Note: the PDK is modified. The flow below ran on IHP SG13G2 with a modified .lib file, in which the cells' delays, pin capacitances and power were randomly rescaled. The results are therefore not those of the original IHP SG13G2. The other PDK files (.lef, .gds, wire RC) are unchanged.

$ cat src/rtl/wb_write_queue.sv
// ---------------------------------------------------------------------------
// wb_write_queue
// In-order write-back queue in front of the register file write port.
// Collects write-back requests from the ALU and load pipes, drains one entry
// per cycle onto we3/wa3/wd3, and can forward not-yet-written data to the
// two read ports.
//
// Build option:
//   WBQ_FWD_EN  defined   -> read-port forwarding lookup is built
//               undefined -> fwd*_hit / fwd*_data tied to 0
//
// Ports:
//   clk, reset_n                clock, asynchronous active-low reset
//   alu_valid/alu_rd/alu_data   ALU write-back request
//   mem_valid/mem_rd/mem_data   load write-back request
//   in_ready                    room for both producers this cycle
//   we3/wa3/wd3                 register file write port (head entry)
//   ra1/ra2                     register file read addresses
//   fwd1_hit/fwd1_data          youngest pending write matching ra1
//   fwd2_hit/fwd2_data          youngest pending write matching ra2
//   count                       occupied entries
// ---------------------------------------------------------------------------
module wb_write_queue #(
  parameter int unsigned DEPTH = 4,
  parameter int unsigned AW    = 5,
  parameter int unsigned DW    = 64
) (
  input  logic                   clk,
  input  logic                   reset_n,
  input  logic                   alu_valid,
  input  logic [AW-1:0]          alu_rd,
  input  logic [DW-1:0]          alu_data,
  input  logic                   mem_valid,
  input  logic [AW-1:0]          mem_rd,
  input  logic [DW-1:0]          mem_data,
  output logic                   in_ready,
  output logic                   we3,
  output logic [AW-1:0]          wa3,
  output logic [DW-1:0]          wd3,
  input  logic [AW-1:0]          ra1,
  input  logic [AW-1:0]          ra2,
  output logic                   fwd1_hit,
  output logic [DW-1:0]          fwd1_data,
  output logic                   fwd2_hit,
  output logic [DW-1:0]          fwd2_data,
  output logic [$clog2(DEPTH):0] count
);

  localparam int unsigned PW = $clog2(DEPTH);
  localparam int unsigned CW = PW + 1;
  localparam logic [AW-1:0] XZR = AW'(31);

  logic [AW-1:0] r_rd   [DEPTH];
  logic [DW-1:0] r_data [DEPTH];
  logic [PW-1:0] r_wr_ptr;
  logic [PW-1:0] r_rd_ptr;
  logic [CW-1:0] r_count;

  logic          w_in_ready;
  logic          w_pop;
  logic          w_mem_push;
  logic          w_alu_push;
  logic [PW-1:0] w_alu_idx;
  logic [CW-1:0] w_count_next;

  // Accept only when both producers could be absorbed at once.
  assign w_in_ready = (r_count <= CW'(DEPTH - 2));
  assign w_pop      = (r_count != '0);

  // Writes to XZR are discarded at the door and never take a slot.
  assign w_mem_push = w_in_ready & mem_valid & (mem_rd != XZR);
  assign w_alu_push = w_in_ready & alu_valid & (alu_rd != XZR);

  // Load entry is older, so the ALU entry lands behind it when both push.
  assign w_alu_idx    = r_wr_ptr + PW'(w_mem_push);
  assign w_count_next = r_count + CW'(w_mem_push) + CW'(w_alu_push) - CW'(w_pop);

  // Queue storage, pointers and occupancy.
  always_ff @(posedge clk or negedge reset_n) begin
    if (!reset_n) begin
      r_wr_ptr <= '0;
      r_rd_ptr <= '0;
      r_count  <= '0;
      for (int unsigned i = 0; i < DEPTH; i++) begin
        r_rd[i]   <= '0;
        r_data[i] <= '0;
      end
    end else begin
      if (w_mem_push) begin
        r_rd[r_wr_ptr]   <= mem_rd;
        r_data[r_wr_ptr] <= mem_data;
      end
      if (w_alu_push) begin
        r_rd[w_alu_idx]   <= alu_rd;
        r_data[w_alu_idx] <= alu_data;
      end
      r_wr_ptr <= r_wr_ptr + PW'(w_mem_push) + PW'(w_alu_push);
      r_rd_ptr <= r_rd_ptr + PW'(w_pop);
      r_count  <= w_count_next;
    end
  end

  // Head entry presented to the register file; zeros when empty.
  always_comb begin
    we3 = 1'b0;
    wa3 = '0;
    wd3 = '0;
    if (w_pop) begin
      we3 = 1'b1;
      wa3 = r_rd[r_rd_ptr];
      wd3 = r_data[r_rd_ptr];
    end
  end

  assign in_ready = w_in_ready;
  assign count    = r_count;

`ifdef WBQ_FWD_EN
  // Scan oldest to youngest so the last match seen is the youngest.
  for (genvar p = 0; p < 2; p++) begin : g_fwd
    logic [AW-1:0] w_ra;
    logic          w_hit;
    logic [DW-1:0] w_fdata;

    assign w_ra = (p == 0) ? ra1 : ra2;

    always_comb begin
      w_hit   = 1'b0;
      w_fdata = '0;
      for (int unsigned k = 0; k < DEPTH; k++) begin
        if ((CW'(k) < r_count) && (w_ra != XZR) &&
            (r_rd[r_rd_ptr + PW'(k)] == w_ra)) begin
          w_hit   = 1'b1;
          w_fdata = r_data[r_rd_ptr + PW'(k)];
        end
      end
    end
  end

  assign fwd1_hit  = g_fwd[0].w_hit;
  assign fwd1_data = g_fwd[0].w_fdata;
  assign fwd2_hit  = g_fwd[1].w_hit;
  assign fwd2_data = g_fwd[1].w_fdata;
`else
  logic w_unused_ra;

  assign w_unused_ra = ^{ra1, ra2};
  assign fwd1_hit    = 1'b0;
  assign fwd1_data   = '0;
  assign fwd2_hit    = 1'b0;
  assign fwd2_data   = '0;
`endif

endmodule

$ cat config.mk
export PLATFORM = ihp-sg13g2
export DESIGN_NAME = wb_write_queue
export DESIGN_NICKNAME = d
export VERILOG_FILES = /design/src/rtl/wb_write_queue.sv
export SDC_FILE = /design/constraint.sdc
export NUM_CORES = 1
export LEC_CHECK = 0
export BUFFER_PORTS_ARGS = -buffer_cell sg13g2_buf_2
export CAP_MARGIN = 20
export CORE_ASPECT_RATIO = 1.75
export CORE_UTILIZATION = 55
export DETAILED_ROUTE_END_ITERATION = 16
export GPL_TIMING_DRIVEN = 0
export LIB_FILES = /design/modified/sg13g2_stdcell_typ_1p20V_25C.lib
export PLACE_DENSITY = 0.83
export SYNTH_ARGS = -nofsm -noshare
export SYNTH_HDL_FRONTEND = slang
export SYNTH_SLANG_ARGS = --single-unit
$ cat constraint.sdc
create_clock -name clk -period 1.5 [get_ports clk]
set_clock_uncertainty 0.2 [all_clocks]
set_input_delay 0 -clock clk [delete_from_list [all_inputs] [get_ports clk]]
set_output_delay 0 -clock clk [all_outputs]
set_load 0.05 [all_outputs]
$ cat ihp-sg13g2_excerpts/config.mk
# Excerpt of ihp-sg13g2/config.mk
# A value set with ?= is a default, which the design's own settings replace.
export DONT_USE_CELLS += \
sg13g2_lgcp_1 \
sg13g2_sighold \
sg13g2_slgcp_1 \
sg13g2_dfrbp_2
export MIN_ROUTING_LAYER    ?= Metal2
export MAX_ROUTING_LAYER    ?= Metal5
$ cat ihp-sg13g2_excerpts/tech.lef
# Excerpt of ihp-sg13g2/lef/sg13g2_tech.lef
LAYER Metal2
  TYPE ROUTING ;
  DIRECTION VERTICAL ;
  PITCH 0.48 ;
  WIDTH 0.20 ;
END Metal2
LAYER Metal3
  TYPE ROUTING ;
  DIRECTION HORIZONTAL ;
  PITCH 0.42 ;
  WIDTH 0.20 ;
END Metal3
LAYER Metal4
  TYPE ROUTING ;
  DIRECTION VERTICAL ;
  PITCH 0.48 ;
  WIDTH 0.20 ;
END Metal4
LAYER Metal5
  TYPE ROUTING ;
  DIRECTION HORIZONTAL ;
  PITCH 0.42 ;
  WIDTH 0.20 ;
END Metal5
# Excerpt of ihp-sg13g2/lef/sg13g2_stdcell.lef
SITE CoreSite
  CLASS CORE ;
  SIZE 0.48 BY 3.78 ;
END CoreSite
$ cat ihp-sg13g2_excerpts/setRC.tcl
# Excerpt of ihp-sg13g2/setRC.tcl
# kohm/um and pF/um, for estimates until the routed wires are extracted.
set_layer_rc -layer Metal2 -resistance 2.53519E-03 -capacitance 1.69121E-04
set_layer_rc -layer Metal3 -resistance 1.54329E-03 -capacitance 1.82832E-04
set_layer_rc -layer Metal4 -resistance 6.31424E-04 -capacitance 1.66454E-04
set_layer_rc -layer Metal5 -resistance 6.84051E-04 -capacitance 8.57431E-05
set_wire_rc -signal -resistance 2.07259E-03 -capacitance 1.73072E-04
set_wire_rc -clock -resistance 2.48603E-03 -capacitance 1.44812E-04
$ cat ihp-sg13g2_excerpts/modified/cells.lib
/* modified .lib (not the original values) */
/* An excerpt, not the whole library; the values are the modified ones that the flow read. Cells:
   for some kinds of gate, the type with the most instances after synthesis of run 1. Some cells of
   the worst setup path after layout of run 1 are included. Some of that path's arcs have their
   delay table, with only the index points near the path's slews and loads. Of an arc's conditions,
   only those that set its delay on the path are kept. Further tables are examples, with their first
   few index points only. Other cells, attributes and tables are omitted. */
/* /design/modified/sg13g2_stdcell_typ_1p20V_25C.lib (modified) */
library (sg13g2_stdcell_typ_1p20V_25C) {
  delay_model : table_lookup;
  capacitive_load_unit (1,pf);
  leakage_power_unit : "1pW";
  time_unit : "1ns";
  voltage_unit : "1V";
  input_threshold_pct_fall : 50;
  input_threshold_pct_rise : 50;
  nom_voltage : 1.2;
  output_threshold_pct_fall : 50;
  output_threshold_pct_rise : 50;
  slew_lower_threshold_pct_fall : 20;
  slew_lower_threshold_pct_rise : 20;
  slew_upper_threshold_pct_fall : 80;
  slew_upper_threshold_pct_rise : 80;
  power_lut_template (POWER_7x7ds1) {
    variable_1 : input_transition_time;
    variable_2 : total_output_net_capacitance;
  }
  lu_table_template (TIMING_DELAY_7x7ds1) {
    variable_1 : input_net_transition;
    variable_2 : total_output_net_capacitance;
  }
  power_lut_template (passive_POWER_7x1ds1) {
    variable_1 : input_transition_time;
  }
  cell (sg13g2_a22oi_1) {
    area : 10.8486;
    cell_leakage_power : 127.756;
    pin (Y) {
      direction : "output";
      function : "!((A1*A2)+(B1*B2))";
      timing () {
        related_pin : "A2";
        timing_sense : negative_unate;
        timing_type : combinational;
        when : "(A1 * B1)";
        cell_fall (TIMING_DELAY_7x7ds1) {
          index_1 ("0.0966, 0.174, 0.3294");
          index_2 ("0.001, 0.0234");
          values ( \
            "0.0424284, 0.0975694", \
            "0.053519, 0.115206", \
            "0.0693668, 0.144371" \
          );
        }
      }
    }
    pin (A1) {
      direction : "input";
      capacitance : 0.00332086;
      rise_capacitance : 0.00329621;
      fall_capacitance : 0.00334552;
    }
    pin (A2) {
      direction : "input";
      capacitance : 0.00331239;
      rise_capacitance : 0.00336735;
      fall_capacitance : 0.00325743;
    }
    pin (B1) {
      direction : "input";
      capacitance : 0.00325052;
      rise_capacitance : 0.0033973;
      fall_capacitance : 0.00310375;
    }
    pin (B2) {
      direction : "input";
      capacitance : 0.00322647;
      rise_capacitance : 0.00329431;
      fall_capacitance : 0.00315864;
    }
  }
  cell (sg13g2_and3_1) {
    area : 12.7008;
    cell_leakage_power : 73.331;
    pin (X) {
      direction : "output";
      function : "(A*B*C)";
      timing () {
        related_pin : "A";
        timing_sense : positive_unate;
        timing_type : combinational;
        cell_rise (TIMING_DELAY_7x7ds1) {
          index_1 ("0.0186, 0.0966");
          index_2 ("0.001, 0.0234, 0.039");
          values ( \
            "0.0476472, 0.0877192, 0.11102", \
            "0.064501, 0.104844, 0.128297" \
          );
        }
      }
    }
    pin (A) {
      direction : "input";
      capacitance : 0.00276393;
      rise_capacitance : 0.00275617;
      fall_capacitance : 0.00277168;
    }
    pin (B) {
      direction : "input";
      capacitance : 0.00274071;
      rise_capacitance : 0.00278662;
      fall_capacitance : 0.0026948;
    }
    pin (C) {
      direction : "input";
      capacitance : 0.0027495;
      rise_capacitance : 0.0028085;
      fall_capacitance : 0.0026905;
    }
  }
  cell (sg13g2_buf_1) {
    area : 7.2576;
    cell_leakage_power : 62.8807;
    pin (X) {
      direction : "output";
      function : "A";
    }
    pin (A) {
      direction : "input";
      capacitance : 0.00201442;
      rise_capacitance : 0.00204053;
      fall_capacitance : 0.0019883;
    }
  }
  cell (sg13g2_buf_2) {
    area : 9.072;
    pin (X) {
      direction : "output";
      function : "A";
      timing () {
        related_pin : "A";
        timing_sense : positive_unate;
        timing_type : combinational;
        cell_rise (TIMING_DELAY_7x7ds1) {
          index_1 ("0.0186, 0.0966, 0.174, 0.3294");
          index_2 ("0.001, 0.0468, 0.078, 0.1296");
          values ( \
            "0.0515828, 0.116106, 0.15637, 0.222565", \
            "0.0860277, 0.151545, 0.191765, 0.257914", \
            "0.108314, 0.175195, 0.215476, 0.281707", \
            "0.140569, 0.21134, 0.250965, 0.31681" \
          );
        }
      }
    }
    pin (A) {
      direction : "input";
      capacitance : 0.00233114;
      rise_capacitance : 0.00237007;
      fall_capacitance : 0.00229221;
    }
  }
  cell (sg13g2_buf_8) {
    area : 23.5872;
    pin (X) {
      direction : "output";
      function : "A";
      timing () {
        related_pin : "A";
        timing_sense : positive_unate;
        timing_type : combinational;
        cell_fall (TIMING_DELAY_7x7ds1) {
          index_1 ("0.0186, 0.0966, 0.174");
          index_2 ("0.001, 0.1872, 0.312");
          values ( \
            "0.0579975, 0.118297, 0.151158", \
            "0.0921822, 0.153595, 0.186511", \
            "0.114942, 0.178346, 0.211275" \
          );
        }
      }
    }
    pin (A) {
      direction : "input";
      capacitance : 0.00762354;
      rise_capacitance : 0.00775088;
      fall_capacitance : 0.00749622;
    }
  }
  cell (sg13g2_dfrbpq_1) {
    area : 48.9888;
    cell_leakage_power : 459.464;
    pin (Q) {
      direction : "output";
      function : "IQ";
      timing () {
        related_pin : "CLK";
        timing_sense : non_unate;
        timing_type : rising_edge;
        cell_fall (TIMING_DELAY_7x7ds1) {
          index_1 ("0.0186, 0.0966");
          index_2 ("0.0234, 0.039");
          values ( \
            "0.131744, 0.153551", \
            "0.155517, 0.17741" \
          );
        }
      }
    }
    pin (CLK) {
      direction : "input";
      capacitance : 0.00229883;
      rise_capacitance : 0.00246456;
      fall_capacitance : 0.00210549;
      internal_power () {
        rise_power (passive_POWER_7x1ds1) {
          index_1 ("0.0186, 0.0966, 0.174");
          values ( \
            "0.0122619, 0.0118332, 0.0118625" \
          );
        }
      }
    }
    pin (D) {
      direction : "input";
      capacitance : 0.00117828;
      rise_capacitance : 0.00116991;
      fall_capacitance : 0.00118667;
    }
    pin (RESET_B) {
      direction : "input";
      capacitance : 0.00422193;
      rise_capacitance : 0.00423017;
      fall_capacitance : 0.00421506;
    }
    ff (IQ,IQN) {
      clear : "RESET_B'";
      clocked_on : "CLK";
      next_state : "D";
    }
  }
  cell (sg13g2_inv_1) {
    area : 5.4432;
    cell_leakage_power : 42.2121;
    pin (Y) {
      direction : "output";
      function : "!(A)";
      timing () {
        related_pin : "A";
        timing_sense : negative_unate;
        timing_type : combinational;
        cell_rise (TIMING_DELAY_7x7ds1) {
          index_1 ("0.0186, 0.0966, 0.174");
          index_2 ("0.001, 0.0234, 0.039");
          values ( \
            "0.0143953, 0.0594278, 0.0896959", \
            "0.0278834, 0.0891653, 0.120639", \
            "0.0346215, 0.112721, 0.147866" \
          );
        }
      }
    }
    pin (A) {
      direction : "input";
      capacitance : 0.00266673;
      rise_capacitance : 0.00271486;
      fall_capacitance : 0.00261861;
    }
  }
  cell (sg13g2_mux4_1) {
    area : 38.1024;
    cell_leakage_power : 316.183;
    pin (X) {
      direction : "output";
      function : "(A0*(!S0*!S1))+(A1*(S0*!S1))+(A2*(!S0*S1))+(A3*(S0*S1))";
      timing () {
        related_pin : "A0";
        timing_sense : positive_unate;
        timing_type : combinational;
        cell_rise (TIMING_DELAY_7x7ds1) {
          index_1 ("0.0186, 0.0966, 0.174");
          index_2 ("0.001, 0.0234, 0.039");
          values ( \
            "0.10037, 0.158538, 0.191364", \
            "0.124426, 0.182692, 0.21553", \
            "0.144542, 0.203501, 0.236354" \
          );
        }
      }
      internal_power () {
        related_pin : "S1";
        rise_power (POWER_7x7ds1) {
          index_1 ("0.0186, 0.0966, 0.174");
          index_2 ("0.001, 0.0234");
          values ( \
            "0.00713901, 0.00742624", \
            "0.00742068, 0.00776858", \
            "0.00768175, 0.00794488" \
          );
        }
      }
    }
    pin (A0) {
      direction : "input";
      capacitance : 0.00217027;
      rise_capacitance : 0.00220419;
      fall_capacitance : 0.00213636;
    }
    pin (A1) {
      direction : "input";
      capacitance : 0.0021526;
      rise_capacitance : 0.00218443;
      fall_capacitance : 0.00212077;
    }
    pin (A2) {
      direction : "input";
      capacitance : 0.00216922;
      rise_capacitance : 0.00220178;
      fall_capacitance : 0.00213665;
    }
    pin (A3) {
      direction : "input";
      capacitance : 0.00221739;
      rise_capacitance : 0.00224904;
      fall_capacitance : 0.00218573;
    }
    pin (S0) {
      direction : "input";
      capacitance : 0.00643405;
      rise_capacitance : 0.00766791;
      fall_capacitance : 0.00520018;
    }
    pin (S1) {
      direction : "input";
      capacitance : 0.00391408;
      rise_capacitance : 0.00395717;
      fall_capacitance : 0.00387098;
    }
  }
  cell (sg13g2_nand2_1) {
    area : 7.2576;
    cell_leakage_power : 55.247;
    pin (Y) {
      direction : "output";
      function : "!(A*B)";
      timing () {
        related_pin : "A";
        timing_sense : negative_unate;
        timing_type : combinational;
        cell_rise (TIMING_DELAY_7x7ds1) {
          index_1 ("0.0186, 0.0966");
          index_2 ("0.001, 0.0234");
          values ( \
            "0.0143123, 0.054722", \
            "0.0275345, 0.0815932" \
          );
        }
      }
    }
    pin (A) {
      direction : "input";
      capacitance : 0.00305909;
      rise_capacitance : 0.0031033;
      fall_capacitance : 0.00301487;
    }
    pin (B) {
      direction : "input";
      capacitance : 0.00315681;
      rise_capacitance : 0.00328179;
      fall_capacitance : 0.00303181;
    }
  }
  cell (sg13g2_nor4_1) {
    area : 10.8864;
    cell_leakage_power : 48.8833;
    pin (Y) {
      direction : "output";
      function : "!(A+B+C+D)";
    }
    pin (A) {
      direction : "input";
      capacitance : 0.00271794;
      rise_capacitance : 0.00268668;
      fall_capacitance : 0.00274919;
    }
    pin (B) {
      direction : "input";
      capacitance : 0.00273273;
      rise_capacitance : 0.00272442;
      fall_capacitance : 0.00274103;
    }
    pin (C) {
      direction : "input";
      capacitance : 0.00270482;
      rise_capacitance : 0.00271741;
      fall_capacitance : 0.00269222;
    }
    pin (D) {
      direction : "input";
      capacitance : 0.00257766;
      rise_capacitance : 0.00266126;
      fall_capacitance : 0.00249406;
    }
  }
  cell (sg13g2_nor4_2) {
    area : 21.7728;
    pin (Y) {
      direction : "output";
      function : "!(A+B+C+D)";
      timing () {
        related_pin : "B";
        timing_sense : negative_unate;
        timing_type : combinational;
        cell_rise (TIMING_DELAY_7x7ds1) {
          index_1 ("0.0186, 0.0966, 0.174");
          index_2 ("0.001, 0.0468, 0.078");
          values ( \
            "0.0702253, 0.251598, 0.373377", \
            "0.0869695, 0.269219, 0.391242", \
            "0.0978674, 0.283234, 0.405515" \
          );
        }
      }
    }
    pin (A) {
      direction : "input";
      capacitance : 0.00524058;
      rise_capacitance : 0.00518004;
      fall_capacitance : 0.00530111;
    }
    pin (B) {
      direction : "input";
      capacitance : 0.00520262;
      rise_capacitance : 0.00518683;
      fall_capacitance : 0.00521839;
    }
    pin (C) {
      direction : "input";
      capacitance : 0.00516157;
      rise_capacitance : 0.00518714;
      fall_capacitance : 0.00513601;
    }
    pin (D) {
      direction : "input";
      capacitance : 0.00503591;
      rise_capacitance : 0.005204;
      fall_capacitance : 0.00486783;
    }
  }
  cell (sg13g2_o21ai_1) {
    area : 9.072;
    cell_leakage_power : 59.5208;
    pin (Y) {
      direction : "output";
      function : "!((A1+A2)*B1)";
      timing () {
        related_pin : "B1";
        timing_sense : negative_unate;
        timing_type : combinational;
        when : "(!A1 * A2)";
        cell_rise (TIMING_DELAY_7x7ds1) {
          index_1 ("0.0186, 0.0966");
          index_2 ("0.001, 0.0234");
          values ( \
            "0.0217554, 0.0862063", \
            "0.0414934, 0.122222" \
          );
        }
      }
      internal_power () {
        related_pin : "B1";
        rise_power (POWER_7x7ds1) {
          index_1 ("0.0186, 0.0966");
          index_2 ("0.001, 0.0234, 0.039");
          values ( \
            "0.00214041, 0.00278949, 0.00277986", \
            "0.00194658, 0.00249118, 0.00254044" \
          );
        }
      }
    }
    pin (A1) {
      direction : "input";
      capacitance : 0.00340527;
      rise_capacitance : 0.00349882;
      fall_capacitance : 0.00331171;
    }
    pin (A2) {
      direction : "input";
      capacitance : 0.00337401;
      rise_capacitance : 0.00356282;
      fall_capacitance : 0.0031852;
    }
    pin (B1) {
      direction : "input";
      capacitance : 0.00324173;
      rise_capacitance : 0.00333262;
      fall_capacitance : 0.00315084;
    }
  }
  cell (sg13g2_or2_1) {
    area : 9.072;
    cell_leakage_power : 64.3412;
    pin (X) {
      direction : "output";
      function : "(A+B)";
      timing () {
        related_pin : "A";
        timing_sense : positive_unate;
        timing_type : combinational;
        cell_rise (TIMING_DELAY_7x7ds1) {
          index_1 ("0.0186, 0.0966, 0.174");
          index_2 ("0.001, 0.0234");
          values ( \
            "0.032129, 0.0697344", \
            "0.0533123, 0.091216", \
            "0.0669733, 0.105372" \
          );
        }
      }
    }
    pin (A) {
      direction : "input";
      capacitance : 0.00192563;
      rise_capacitance : 0.00191825;
      fall_capacitance : 0.00193299;
    }
    pin (B) {
      direction : "input";
      capacitance : 0.00179175;
      rise_capacitance : 0.00183219;
      fall_capacitance : 0.00175131;
    }
  }
  cell (sg13g2_tielo) {
    area : 7.2576;
    cell_leakage_power : 24.8746;
    pin (L_LO) {
      direction : "output";
      function : "0";
    }
  }
  cell (sg13g2_xnor2_1) {
    area : 14.5152;
    cell_leakage_power : 95.4358;
    pin (Y) {
      direction : "output";
      function : "!(A^B)";
      timing () {
        related_pin : "A";
        timing_sense : non_unate;
        timing_type : combinational;
        cell_rise (TIMING_DELAY_7x7ds1) {
          index_1 ("0.0186, 0.0966");
          index_2 ("0.001, 0.0234, 0.039");
          values ( \
            "0.0348135, 0.119306, 0.176862", \
            "0.0524402, 0.139893, 0.197683" \
          );
        }
      }
    }
    pin (A) {
      direction : "input";
      capacitance : 0.0047223;
      rise_capacitance : 0.00475018;
      fall_capacitance : 0.00469442;
    }
    pin (B) {
      direction : "input";
      capacitance : 0.00427418;
      rise_capacitance : 0.00429207;
      fall_capacitance : 0.00425629;
    }
  }
}
Results with the modified .lib:
# Word-level counts from Yosys, hierarchy flattened
# Index checks and enable logic that the tools add are counted.
# totals
reg_bits	283
output_inout_bits	204
wordCells	60
# classes
n_addsub	6
magnitude_cmp	6
n_eq_ne	2
mux	25
bitwise	7
reduce_logical	3
# ops
cell	count
256-bit bitwise mux	2
256-bit 2-to-1 mux	2
64-bit 2-to-1 mux	5
64-bit demux with 2-bit select	2
64-bit binary-select mux with 2-bit select	1
20-bit bitwise mux	2
20-bit 2-to-1 mux	2
5-bit 2-to-1 mux	5
5-bit demux with 2-bit select	2
5-bit binary-select mux with 2-bit select	1
5-bit != test, second input constant	2
3-bit >= comparator, second input constant	3
2-bit NOT with 3-bit output	3
2-bit by 1-bit adder with 2-bit output	3
3-bit by 1-bit adder with 3-bit output	2
3-bit by 1-bit < comparator with 1-bit output, second input constant	2
1-bit bitwise AND	4
3-bit by 2-bit less-or-equal comparator with 1-bit output, second input constant	1
3-bit nonzero test	1
3-bit by 1-bit subtractor with 3-bit output	1
1-bit logical AND	2
1-bit 2-to-1 mux	1

# Logic depth before layout (Yosys ltp)
# Gate-level depths: netlist of run 1.
# depth
word_depth	11
depth_mapped	11
mapped_depth_nobuf	6

# Worst setup path after synthesis of run 1
# OpenSTA, ideal clock, no wires.
# synth_timing
kind	flip-flop to flip-flop
start	register r_count[0], in the netlist count[0]
end	register r_data[254] (netlist bit)
setup_time_ns	0.077
arrival_ns	0.982
required_ns	1.223
path_slack_ns	0.241
stages_incl_launch_ff	12
cell_sequence	dfrbpq_1 -> buf_8 -> a21o_1 -> buf_4 -> inv_1 -> nand2_1 -> buf_8 -> buf_8 -> buf_2 -> nor4_1 -> a221oi_1 -> o21ai_1
# synth_via
elab_chain_cells	11
elab_cells_between_ends	15
# synth_rtl
item	line_no	text
from (decl)	57	logic [CW-1:0] r_count;
from (signal assigned)	99	r_count <= w_count_next;
3-bit by 2-bit less-or-equal comparator with 1-bit output (*)	67	assign w_in_ready = (r_count <= CW'(DEPTH - 2));
net in_ready	36	output logic in_ready,
1-bit bitwise AND (2 in a row)	71	assign w_mem_push = w_in_ready & mem_valid & (mem_rd != XZR);
2-bit by 1-bit adder with 2-bit output	75	assign w_alu_idx = r_wr_ptr + PW'(w_mem_push);
2-bit NOT with 3-bit output (implied by the code)	95	r_data[w_alu_idx] <= alu_data;
3-bit >= comparator (implied by the code) or 3-bit by 1-bit < comparator with 1-bit output (tied branches)	95	
1-bit logical AND (implied by the code)	95	
64-bit 2-to-1 mux (implied by the code)	95	
64-bit demux with 2-bit select	95	
256-bit bitwise mux	95	
256-bit 2-to-1 mux (*)	93	if (w_alu_push) begin
to (signal, indexed assignment)	91	r_data[r_wr_ptr] <= mem_data;
to (signal, indexed assignment)	95	
to (decl)	54	logic [DW-1:0] r_data [DEPTH];
# Mark *: on every way through the listed nets, which the timed path passes. The rest lies on a longest branch.

# Worst setup path in the final report of run 1
# layout_timing
start	register r_count[1], in the netlist count[1]
end	register r_data[61] (netlist bit)
# layout_via
elab_chain_cells	11
elab_cells_between_ends	15
# layout_rtl
item	line_no
3-bit by 2-bit less-or-equal comparator with 1-bit output (*)	67
1-bit bitwise AND (2 in a row)	71
2-bit by 1-bit adder with 2-bit output	75
2-bit NOT with 3-bit output (implied by the code)	95
3-bit >= comparator (implied by the code) or 3-bit by 1-bit < comparator with 1-bit output (tied branches)	95
1-bit logical AND (implied by the code)	95
64-bit 2-to-1 mux (implied by the code)	95
64-bit demux with 2-bit select	95
256-bit bitwise mux	95
256-bit 2-to-1 mux (*)	93
# Mark *: on every way between the ends. The rest lies on a longest branch, timed or not.

# Use of the excerpt's cells after synthesis of run 1
# synth_cell_usage
cell_type	count	area_um2
o21ai_1	350	3175.2
buf_1	331	2402.3
dfrbpq_1	283	13863.8
inv_1	226	1230.2
nand2_1	144	1045.1
a22oi_1	139	1508.0
and3_1	107	1359.0
nor4_1	101	1099.5
buf_2	101	916.3
mux4_1	69	2629.1
buf_8	37	872.7
xnor2_1	5	72.6
nor4_2	2	43.5
or2_1	1	9.1
tielo	1	7.3
types not in the excerpt (19)	435	5051.3
all cells	2332	35284.8

# Slew, load and delay along the final worst setup path of run 1
# Loads are pin plus wire capacitance. Wire resistance can move a delay away from a plain table lookup.
# layout_path_start
kind	flip-flop to flip-flop
launch_clock_arrival_ns	0.2420
# layout_path_arcs
cell_type	arc	edges	input_wire_delay_ns	in_slew_ns	fanout	load_pF	arc_delay_ns
dfrbpq_1	CLK->Q	rise->fall	0.0000	0.0227	2	0.0247	0.1347
buf_8	A->X	fall->fall	0.0001	0.0514	7	0.0329	0.0826
a21o_1	A1->X	fall->fall	0.0003	0.0258	1	0.0040	0.0558
buf_4	A->X	fall->fall	0.0000	0.0161	6	0.0474	0.0856
nor4_2	B->Y	fall->rise	0.0006	0.0455	1	0.0104	0.1132
buf_8	A->X	rise->rise	0.0001	0.0976	5	0.0274	0.0960
buf_8	A->X	rise->rise	0.0005	0.0276	3	0.0340	0.0669
buf_2	A->X	rise->rise	0.0004	0.0273	8	0.0590	0.1347
buf_2	A->X	rise->rise	0.0024	0.1162	3	0.0312	0.1346
buf_2	A->X	rise->rise	0.0004	0.0686	8	0.0647	0.1612
a22oi_1	A2->Y	rise->fall	0.0019	0.1272	1	0.0109	0.0722
o21ai_1	B1->Y	fall->rise	0.0002	0.0508	1	0.0042	0.0401
# layout_path_end
arrival_ns	1.4267
required_ns	1.4526
path_slack_ns	0.0259

Results with the modified .lib:
==> results.txt, run 1 <==
----------------------------------------------------
[Yosys]
  Synthesis warning total ... 1
  Area share of the leading cell type in the synthesized netlist ... 0.393
  Synth top area cells ... sg13g2_dfrbpq_1, sg13g2_o21ai_1, sg13g2_mux4_1
  Post-synthesis xor/xnor area fraction ... 0.00288
  Main combinational cell family by area after synthesis ... simple AND/OR/NAND/NOR gates
  Avg Cell Area, Syn ... 15.1 sq um
  Share of cell area taken by muxes after synthesis ... 0.0745
  Synthesis-stage register bit count ... 283
  Netlist Area Pre-Place ... 0.0353 sq mm
  Compound-gate portion of the synthesized area ... 0.164
  Unique cell type count in the Yosys netlist ... 34
  Post-Syn Instances ... 2332
  Post-synth top area cell ... sg13g2_dfrbpq_1
  Synthesized-area fraction occupied by and/or/nand/nor cells ... 0.191
  Sequential-to-total area share from yosys stat ... 0.393

[Worst setup path]
  Number of stages on the worst setup path ... 11
  Number of cell instances on the worst register-to-register path ... 11
  Top cell family by delay on the critical path ... buffers and inverters
  Maximum fanout count along the critical path ... 8
  Critical Path Start Type ... flip-flop
  Critical Path Slowest Stage Cell ... sg13g2_buf_2
  WP data arrival ... 1430 ps
  Category of the most critical setup path ... reg2reg
  Critical Path Sink Type ... flip-flop
  Slowest Stage Delay on Critical Path ... 160 ps
  Required time of the critical path ... 1450 ps
  Cell-by-cell trace of the critical path ... buf_8, a21o_1, buf_4, nor4_2, buf_8, buf_8, buf_2, buf_2, buf_2, a22oi_1, o21ai_1
  Bufs and invs on worst path ... 7

[Clock network]
  CTS max path bufs ... 3
  TritonCTS clock tree ... done
  CTS H-tree lvls ... 3
  Total CTS buffers ... 45
  Clock transition at path regs ... 20 ps
  Sinks on Clock Net ... 283
  Worst-skew pair later-pin latency ... 240 ps
  CTS root buf ... sg13g2_buf_16

[Final layout]
  Count of inserted antenna diode cells ... 0
  Final cell count without fillers ... 3107
  Fraction of final layout cells sized beyond drive strength 1 ... 0.131
  Final core area utilization ... 0.719
  Area of all placed cells without fillers ... 0.0457 sq mm
  Number of filler instances in the final layout ... 2651
  Post-layout net count ... 3256
  Signed area change from the synthesized netlist to the final layout ... 29.5%

[Timing]
  Max-fanout violation count ... 0
  Worst Max-Slew Pin Slew ... 341 ps
  Max Transition Viols Final ... 0
  Setup Viol. Count Final ... 0
  Achievable frequency ... 0.678 GHz
  Period utilisation layout ... 0.983
  Relative slew slack ... 0.864
  Final hold violations ... 20
  Smallest setup slack after layout ... 25.9 ps
  Hold_ws ... -288 ps
  Period minus WS final ... 1470 ps
  Sum Neg Setup Slack ... 0 ps

[Floorplan]
  Std-Cell Core Area ... 0.0635 sq mm
  Initial Util ... 0.555
  Width of the chip ... 226 um
  I/O pin count ... 356
  Die Height ... 370 um
  Standard-cell rows ... 88
  Tap cell instance count ... 0
  Area enclosed by the die boundary ... 0.0838 sq mm

[Worst hold path]
  Depth of the worst hold-timing path ... 3
  Hold Path Class ... in2reg

[Power]
  Leakage Power ... 809 nW
  Power density of the placed cells ... 1050 mW/mm^2
  Largest voltage drop on the vdd net ... 27.8 mV

[Outcome]
  Result of the run ... complete, but fails checks
  Failing checks ... hold timing

[Global route]
  Via count of the first global-routing pass ... 21300
  Antenna violations before repair ... 0
  Pin count of the biggest net entering global routing ... 11
  Total congestion overflow after global routing ... 0
  Wire length of the first global-routing pass ... 171 mm
  All-layer global routing usage ... 0.181

[Placed design]
  Count of buffers inserted at the top-level ports ... 75
  Worst slack at placement ... -391 ps
  Placed wire-length estimate after detailed placement ... 86.8 mm
  Final GP Congestion ... 0.605
  Placed cell area ... 0.0388 sq mm
  Cell Count Post-Placement ... 2802

[Routing]
  Routed wirelength normalized by instance count ... 38.4 um
  Drt via density ... 7.36
  Drc violations ... 0
  Total detailed-routing wirelength ... 119 mm
  DR pass1 iterations ... 8
  Remaining antenna violation count after routing ... 0
  Via count ... 22900
  Detailed router's first-iteration violation count ... 2838

[Flow run]
  MaxCap Viol Count ... 0

----------------------------------------------------
==> final timing paths <==
check | from | slack (ps) | endpoint
max reg2reg | count[1] | 30 | r_data[61]
min | mem_rd[3] | -290 | r_rd[8]
min in group asynchronous | reset_n | 340 | r_data[240]
max in group asynchronous | reset_n | 140 | r_data[142]
min reg2reg | r_rd[10] | 0 | r_rd[10]
max | count[1] | 30 | r_data[61]
==> kinds of logic (layout without fill, tap and decap cells) <==
kind of cell	count (synthesis)	count (layout)
compound gates	568	568
xor+xnor	7	7
buf+inv	740	1386
flops	283	283
mux	69	69
other cells	1	130
simple gates	664	664
==> metal layers <==
| layer | routed length, um | track usage |
|---|---|---|
| Metal2 | 50000 | 0.448 |
| Metal3 | 45500 | 0.237 |
| Metal4 | 22800 | 0.0639 |
| Metal5 | 1080 | 0.00295 |
==> sequential cells by signal, summed over array words and instances, names as in the netlist <==
name and cells:
r_rd 20, r_wr_ptr 2, count 3, r_data 256
r_rd_ptr 2
==> cell type report <==
cell class              instances  area, sq um  area share
plain buffers                 513         5000       0.109
clock buffers                  49         2220      0.0486
clock inverters                 1         10.9    0.000238
inverters                     226         1230      0.0269
multi-input cells            1308        15300       0.335
flip-flops and latches        283        13900       0.303
tie cells                     130          943      0.0206
repair buffers                597         7130       0.156
==> synthesized netlist by cell type <==
master             n
sg13g2_and2_2      1
sg13g2_nor4_1    101
sg13g2_and4_1     64
sg13g2_and3_1    107
sg13g2_mux4_1     69
sg13g2_nor3_1     11
sg13g2_xnor2_1     5
sg13g2_buf_2     101
sg13g2_nand4_1     1
sg13g2_and3_2      2
sg13g2_nand2b_1    2
sg13g2_and2_1     73
sg13g2_nand3b_1    2
sg13g2_or2_1       1
sg13g2_tielo       1
sg13g2_buf_16      3
sg13g2_xor2_1      2
sg13g2_inv_1     226
sg13g2_nor3_2      1
sg13g2_buf_4      42
sg13g2_o21ai_1   350
sg13g2_nor4_2      2
sg13g2_a21o_1      2
sg13g2_buf_1     331
sg13g2_a221oi_1   71
sg13g2_buf_8      37
sg13g2_a21oi_1     6
sg13g2_nand2_1   144
sg13g2_nor2b_1    69
sg13g2_nor2_2      1
sg13g2_a22oi_1   139
sg13g2_dfrbpq_1  283
sg13g2_nor2_1      7
sg13g2_nand3_1    75
==> report_power, final <==
group / total (mW) / switching, mW / internal, mW
Sequential: 18.3 / 1.22 / 17.1
Combinational: 23.3 / 13.7 / 9.65
Clock: 6.31 / 2.27 / 4.04
==> through the flow <==
step,hold slack [ps],power (mW)
floorplan,-139,31.8
global placement,-56.2,36.8
detailed placement,-52.5,38.5
CTS,-319,46.6
global route,-329,49.4
finish,-288,47.9
==> what timing repair did <==
action                                  4_1_cts  5_1_grt
gates resized for setup                      73       66
setup buffers                                 1        4
endpoints found under the setup margin      202      173
hold buffers                                246        4
endpoints found under the hold margin       285       20
==> layout by cell type, fill, tap and decap left out, types with 75 or more instances in the layout <==
cell type,Yosys,routed
sg13g2_buf_1,331,514
sg13g2_o21ai_1,350,350
sg13g2_dfrbpq_1,283,283
sg13g2_dlygate4sd3_1,0,250
sg13g2_inv_1,226,226
sg13g2_buf_2,101,221
sg13g2_nand2_1,144,144
sg13g2_a22oi_1,139,139
sg13g2_tielo,1,130
sg13g2_and3_1,107,107
sg13g2_nor4_1,101,98
sg13g2_buf_4,42,77
sg13g2_nand3_1,75,75
==> worst min-delay path, delay by kind of cell <==
| kind | cells | cell delay (ps) |
|---|---|---|
| buffers and inverters | 1 | 60 |
| and+or+nand+nor | 2 | 70 |
No activity file was read; power rests on OpenSTA's default activity.
==> run 2, diff against run 1 <==
Settings changed: ABC_AREA from default to 1, PLACE_DENSITY 0.83 to 0.84.
Results with the modified .lib:
==> results.txt, run 2 <==
----------------------------------------------------
[Outcome]
  Result of the run ... complete, but fails checks
  Failing checks ... hold timing, setup timing

[Timing]
  Achievable frequency ... 0.657 GHz
  Max Transition Viols Final ... 0
  Max-fanout violation count ... 0
  Setup Viol. Count Final ... 10
  Period utilisation layout ... 1.01
  Sum Neg Setup Slack ... -102 ps
  Smallest setup slack after layout ... -21.6 ps
  Period minus WS final ... 1520 ps
  Final hold violations ... 1
  Hold_ws ... -3.49 ps
  Worst Max-Slew Pin Slew ... 243 ps
  Relative slew slack ... 0.903

[Global route]
  Pin count of the biggest net entering global routing ... 9
  Antenna violations before repair ... 0
  Via count of the first global-routing pass ... 21200
  Total congestion overflow after global routing ... 0
  All-layer global routing usage ... 0.191
  Wire length of the first global-routing pass ... 164 mm

[Placed design]
  Placed wire-length estimate after detailed placement ... 71.9 mm
  Final GP Congestion ... 0.593
  Worst slack at placement ... -208 ps
  Cell Count Post-Placement ... 2873
  Count of buffers inserted at the top-level ports ... 146

[Clock network]
  Sinks on Clock Net ... 283
  Worst-skew pair later-pin latency ... 240 ps
  Clock transition at path regs ... 20 ps
  Total CTS buffers ... 45
  CTS H-tree lvls ... 3
  CTS root buf ... sg13g2_buf_16
  TritonCTS clock tree ... done
  CTS max path bufs ... 3

[Yosys]
  Synthesis-stage register bit count ... 283
  Most repeated cell in the gate-level netlist after synthesis ... sg13g2_a21oi_1
  Synthesis warning total ... 1
  Synth top area cells ... sg13g2_dfrbpq_1, sg13g2_a21oi_1, sg13g2_nand3_1
  Unique cell type count in the Yosys netlist ... 22
  Avg Cell Area, Syn ... 13.2 sq um
  Netlist Area Pre-Place ... 0.0314 sq mm
  Area share of the leading cell type in the synthesized netlist ... 0.441
  Post-synth top area cell ... sg13g2_dfrbpq_1
  Most frequent cells after synthesis ... sg13g2_a21oi_1, sg13g2_nand3_1, sg13g2_nand2_1, sg13g2_buf_1, sg13g2_dfrbpq_1
  Flip-flop cell with the highest count after synthesis ... sg13g2_dfrbpq_1
  Post-Syn Instances ... 2388
  Sequential-to-total area share from yosys stat ... 0.441

[Floorplan]
  Std-Cell Core Area ... 0.0565 sq mm
  Initial Util ... 0.556
  Tap cell instance count ... 0
  Die Height ... 351 um
  Standard-cell rows ... 83
  I/O pin count ... 356
  Width of the chip ... 216 um
  Area enclosed by the die boundary ... 0.0757 sq mm

[Routing]
  Routed wirelength normalized by instance count ... 33.4 um
  Total detailed-routing wirelength ... 112 mm
  Drc violations ... 0
  Detailed router's first-iteration violation count ... 2754
  Via count ... 22500
  Remaining antenna violation count after routing ... 0
  Drt via density ... 6.70
  DR pass1 iterations ... 5

[Final layout]
  Signed area change from the synthesized netlist to the final layout ... 42.5%
  Number of filler instances in the final layout ... 1934
  Leading cell type in the layout, fill and taps excluded ... sg13g2_buf_1
  Count of inserted antenna diode cells ... 0
  Register name with the most flops ... r_data
  Post-layout net count ... 3501
  Fraction of final layout cells sized beyond drive strength 1 ... 0.113
  Commonest cells after routing, fill and taps aside ... sg13g2_buf_1, sg13g2_dlygate4sd3_1, sg13g2_a21oi_1
  Final cell count without fillers ... 3352
  Max reg flops ... 256

[Worst setup path]
  Critical Path Sink Type ... flip-flop
  Category of the most critical setup path ... in2reg
  WP data arrival ... 1490 ps
  Required time of the critical path ... 1460 ps
  Critical Path Start Type ... input pin
  Maximum fanout count along the critical path ... 8

[Flow run]
  MaxCap Viol Count ... 0

[Power]
  Total power ... 46.8 mW
  Largest voltage drop on the vdd net ... 15.6 mV
  Power density of the placed cells ... 1050 mW/mm^2
  Leakage Power ... 695 nW

[Worst hold path]
  Hold Path Class ... reg2reg

----------------------------------------------------
## run 2: cell types whose count changed after synthesis, sizes merged, moves of 69 or more
cell,before,now
a21oi,6,419
a221oi,71,0
a22oi,139,0
and2,74,4
and3,109,0
buf,514,385
inv,226,153
mux4,69,0
nand2,144,291
nand2b,2,139
nand3,75,353
nor2,8,283
nor4,103,0
o21ai,350,70
## run 2: layer usage
layer / routed length (um) / track usage / up-vias / share of wire
Metal5: 228 / 0.000563 / - / 0.0020
Metal1: - / - / 9626 / -
Metal4: 20100 / 0.0625 / 45 / 0.18
Metal2: 49200 / 0.480 / 10400 / 0.44
Metal3: 42300 / 0.250 / 2409 / 0.38
## run 2: worst paths after layout
check                                 start     endpoint  slack (ps)  cells after the start
worst max-delay path              mem_rd[2]      r_rd[1]         -20                     16
worst min-delay path            r_data[111]  r_data[111]          -3                      2
worst max register to register     count[0]  r_data[216]          10                     13
worst min register to register  r_data[111]  r_data[111]          -3                      2
max in group asynchronous           reset_n   r_data[22]         460                      5
min in group asynchronous           reset_n    r_data[4]         120                      3
## run 2: worst max-delay path, cell delays in order
cell	delay, ps
sg13g2_dlygate4sd3_1	330
sg13g2_buf_2	70
sg13g2_inv_2	30
sg13g2_nor2_1	50
sg13g2_nand2_2	50
sg13g2_nand2_2	50
sg13g2_nor2_2	40
sg13g2_buf_1	70
sg13g2_nand2_1	30
sg13g2_buf_2	130
sg13g2_buf_4	170
sg13g2_buf_2	110
sg13g2_buf_2	140
sg13g2_nor2_1	50
sg13g2_a21oi_1	100
sg13g2_nand2_1	60
## run 2: cell families (layout without fill, tap and decap cells)
kind of cell	Yosys count	count (layout)	share of synthesized area
buffers and inverters	538	1373	0.138
xor gates and xnor gates	5	5	0.00231
other	1	130	0.000231
DFF	283	283	0.441
AOI/OAI and AO/OA	489	489	0.141
and+or+nand+nor	1072	1072	0.277
## run 2: report_power, final
part / switching (mW) / total [mW] / internal [mW]
combinational: 13.3 / 22.4 / 9.13
clock: 2.28 / 6.33 / 4.05
sequential: 1.07 / 18.1 / 17.0
total: 16.6 / 46.8 / 30.2
## run 2: per-stage QoR
stage,area (sq um),util,hold slack [ps]
finish,44800,0.793,-3.49
global route,44800,0.793,8.84
floorplan,32400,-,-139
detailed placement,35200,0.623,-33.6
global placement,33700,0.596,-39.7
CTS,44500,0.788,0.556
## run 2: final cells by class
| cell class | instances | area (sq um) | area share |
|---|---|---|---|
| clock buffers | 49 | 2220 | 0.0496 |
| tie cells | 130 | 943 | 0.0211 |
| inverters | 153 | 846 | 0.0189 |
| flip-flops and latches | 283 | 13900 | 0.310 |
| clock inverters | 1 | 10.9 | 0.000243 |
| multi-input cells | 1566 | 13200 | 0.296 |
| plain buffers | 378 | 3500 | 0.0782 |
| repair buffers | 792 | 10100 | 0.227 |
## run 2: what timing repair did
action,CTS,global route
setup endpoints to repair,114,173
resized for setup,37,75
pin swaps,0,6
hold buffers,430,2
setup buffers,0,10
hold endpoints to repair,281,4
==> run 3, diff against run 2 <==
Clock period 1.5 ns to 1.9 ns, I/O delays scaled along.
Results with the modified .lib:
==> results.txt, run 3 (same netlist as run 2, synthesis figures left out) <==
----------------------------------------------------
[Outcome]
  Result of the run ... complete, but fails checks
  Failing checks ... setup timing

[Routing]
  Detailed router's first-iteration violation count ... 2822
  Total detailed-routing wirelength ... 116 mm
  DR pass1 iterations ... 5
  Drt via density ... 6.72
  Drc violations ... 0
  Remaining antenna violation count after routing ... 0
  Routed wirelength normalized by instance count ... 34.0 um
  Via count ... 22900

[Timing]
  Smallest setup slack after layout ... -4.94 ps
  RSZ-0062 raised after global routing ... yes
  Period utilisation layout ... 1.00
  Final hold violations ... 0
  Period minus WS final ... 1900 ps
  Achievable frequency ... 0.525 GHz
  Worst Max-Slew Pin Slew ... 343 ps
  Max-fanout violation count ... 0
  Sum Neg Setup Slack ... -4.94 ps
  Setup Viol. Count Final ... 1
  Relative slew slack ... 0.863
  Max Transition Viols Final ... 0

[Worst setup path]
  Required time of the critical path ... 1860 ps
  Library cell appearing most often on the critical path ... sg13g2_dlygate4sd3_1
  Critical Path Slowest Stage Cell ... sg13g2_dlygate4sd3_1
  Cell-by-cell trace of the critical path ... dlygate4sd3_1, buf_2, inv_1, nor2_2, nand2_2, nand2_2, buf_1, nand2_1, a21oi_2, inv_1, nor2_1, buf_8, buf_4, a21oi_1, dlygate4sd3_1, nand2_1, dlygate4sd3_1
  Worst setup path start ... mem_rd[2]
  Category of the most critical setup path ... in2reg
  Maximum fanout count along the critical path ... 6
  Slowest Stage Delay on Critical Path ... 360 ps
  Critical Path Sink Type ... flip-flop
  Critical Path Start Type ... input pin
  WP data arrival ... 1860 ps
  Beginning of the worst register-to-register path ... count[0]

[Final layout]
  Number of filler instances in the final layout ... 1880
  Leading cell type in the layout, fill and taps excluded ... sg13g2_dlygate4sd3_1
  Final cell count without fillers ... 3412
  Area of all placed cells without fillers ... 0.0455 sq mm
  Flip-flop and latch area ... 0.0139 sq mm
  Post-layout net count ... 3561
  Final core area utilization ... 0.805
  Commonest cells after routing, fill and taps aside ... sg13g2_dlygate4sd3_1, sg13g2_buf_1, sg13g2_a21oi_1
  Count of inserted antenna diode cells ... 0
  Signed area change from the synthesized netlist to the final layout ... 44.8%
  Register name with the most flops ... r_data
  Max reg flops ... 256
  Fraction of final layout cells sized beyond drive strength 1 ... 0.0953
  Multi-input combinational cell area ... 0.0132 sq mm

[Floorplan]
  Initial Util ... 0.556
  Standard-cell rows ... 83
  Area enclosed by the die boundary ... 0.0757 sq mm
  Die Height ... 351 um
  Width of the chip ... 216 um
  I/O pin count ... 356
  Std-Cell Core Area ... 0.0565 sq mm
  Tap cell instance count ... 0

[Power]
  Largest voltage drop on the vdd net ... 19.2 mV
  Power density of the placed cells ... 827 mW/mm^2
  Leakage Power ... 684 nW

[Global route]
  All-layer global routing usage ... 0.200
  Wire length of the first global-routing pass ... 171 mm
  Pin count of the biggest net entering global routing ... 9
  Antenna violations before repair ... 0
  Total congestion overflow after global routing ... 0
  Via count of the first global-routing pass ... 21600

[Clock network]
  Worst-skew pair later-pin latency ... 240 ps
  TritonCTS clock tree ... done
  CTS max path bufs ... 3
  Total CTS buffers ... 45
  CTS H-tree lvls ... 3
  CTS root buf ... sg13g2_buf_16
  Clock transition at path regs ... 20 ps
  Sinks on Clock Net ... 283

[Placed design]
  Placed cell area ... 0.0352 sq mm
  Final GP Congestion ... 0.593
  Placed wire-length estimate after detailed placement ... 71.9 mm
  Cell Count Post-Placement ... 2873
  Count of buffers inserted at the top-level ports ... 146

[Worst hold path]
  Hold Path Class ... reg2reg
  Worst Min Path Start ... r_data[9]

[Flow run]
  MaxCap Viol Count ... 0

----------------------------------------------------
==> run 3: changes by cell type in the layout (fill, tap and decap cells not counted), moves of 2 or more <==
cell,before,now
sg13g2_dlygate4sd3_1,426,485
sg13g2_buf_1,433,482
sg13g2_buf_2,239,216
sg13g2_buf_4,44,22
sg13g2_inv_1,148,151
sg13g2_inv_2,4,1
sg13g2_buf_8,23,21
==> run 3: routing by layer <==
layer	vias up	wire (um)	track usage	part of all wire
Metal2	10600	51000	0.501	0.44
Metal1	9771	-	-	-
Metal4	52	21500	0.0717	0.19
Metal5	-	256	0.000750	0.0022
Metal3	2513	43300	0.256	0.37
==> run 3: what timing repair did <==
action,CTS,global route
hold buffers,487,0
endpoints found under the hold margin,281,0
setup buffers,0,4
endpoints found under the setup margin,0,48
gates resized for setup,0,29
==> run 3: power breakdown <==
| part | total, mW | switching, mW | internal [mW] |
|---|---|---|---|
| combinational | 18.2 | 10.7 | 7.58 |
| clock | 5.01 | 1.82 | 3.19 |
| sequential | 14.4 | 0.924 | 13.4 |
==> run 3: worst max-delay path: cells and delay by family <==
family	cells	cell delay [ps]
buffers and inverters	9	1460
and+or+nand+nor	6	310
AOI/OAI and AO/OA	2	90
==> run 3: path summary, 6_finish.rpt <==
kind / cells past startpoint / slack [ps] / endpoint
max: 17 / -5 / r_data[82]
min: 2 / 6 / r_data[9]
max reg2reg: 15 / 20 / r_data[82]
min reg2reg: 2 / 6 / r_data[9]
max in group asynchronous: 5 / 880 / r_data[28]
min in group asynchronous: 3 / 110 / r_data[4]
==> run 3: through the flow <==
step	worst slack, ps	hold WS, ps	total power [mW]
floorplan	610	-139	23.3
global placement	-1160	-39.7	26.7
detailed placement	192	-33.6	27.6
CTS	11.0	1.57	36.0
global route	-19.5	12.5	38.9
finish	-4.94	5.79	37.6
==> run 3: area by class of cell <==
cell class	count	share of cell area
clock inverter	1	0.000239
multi-input combinational	1566	0.291
timing repair buffer	845	0.238
tie	130	0.0207
clock buffer	49	0.0489
inverter	153	0.0185
buffer	385	0.0775
sequential	283	0.305
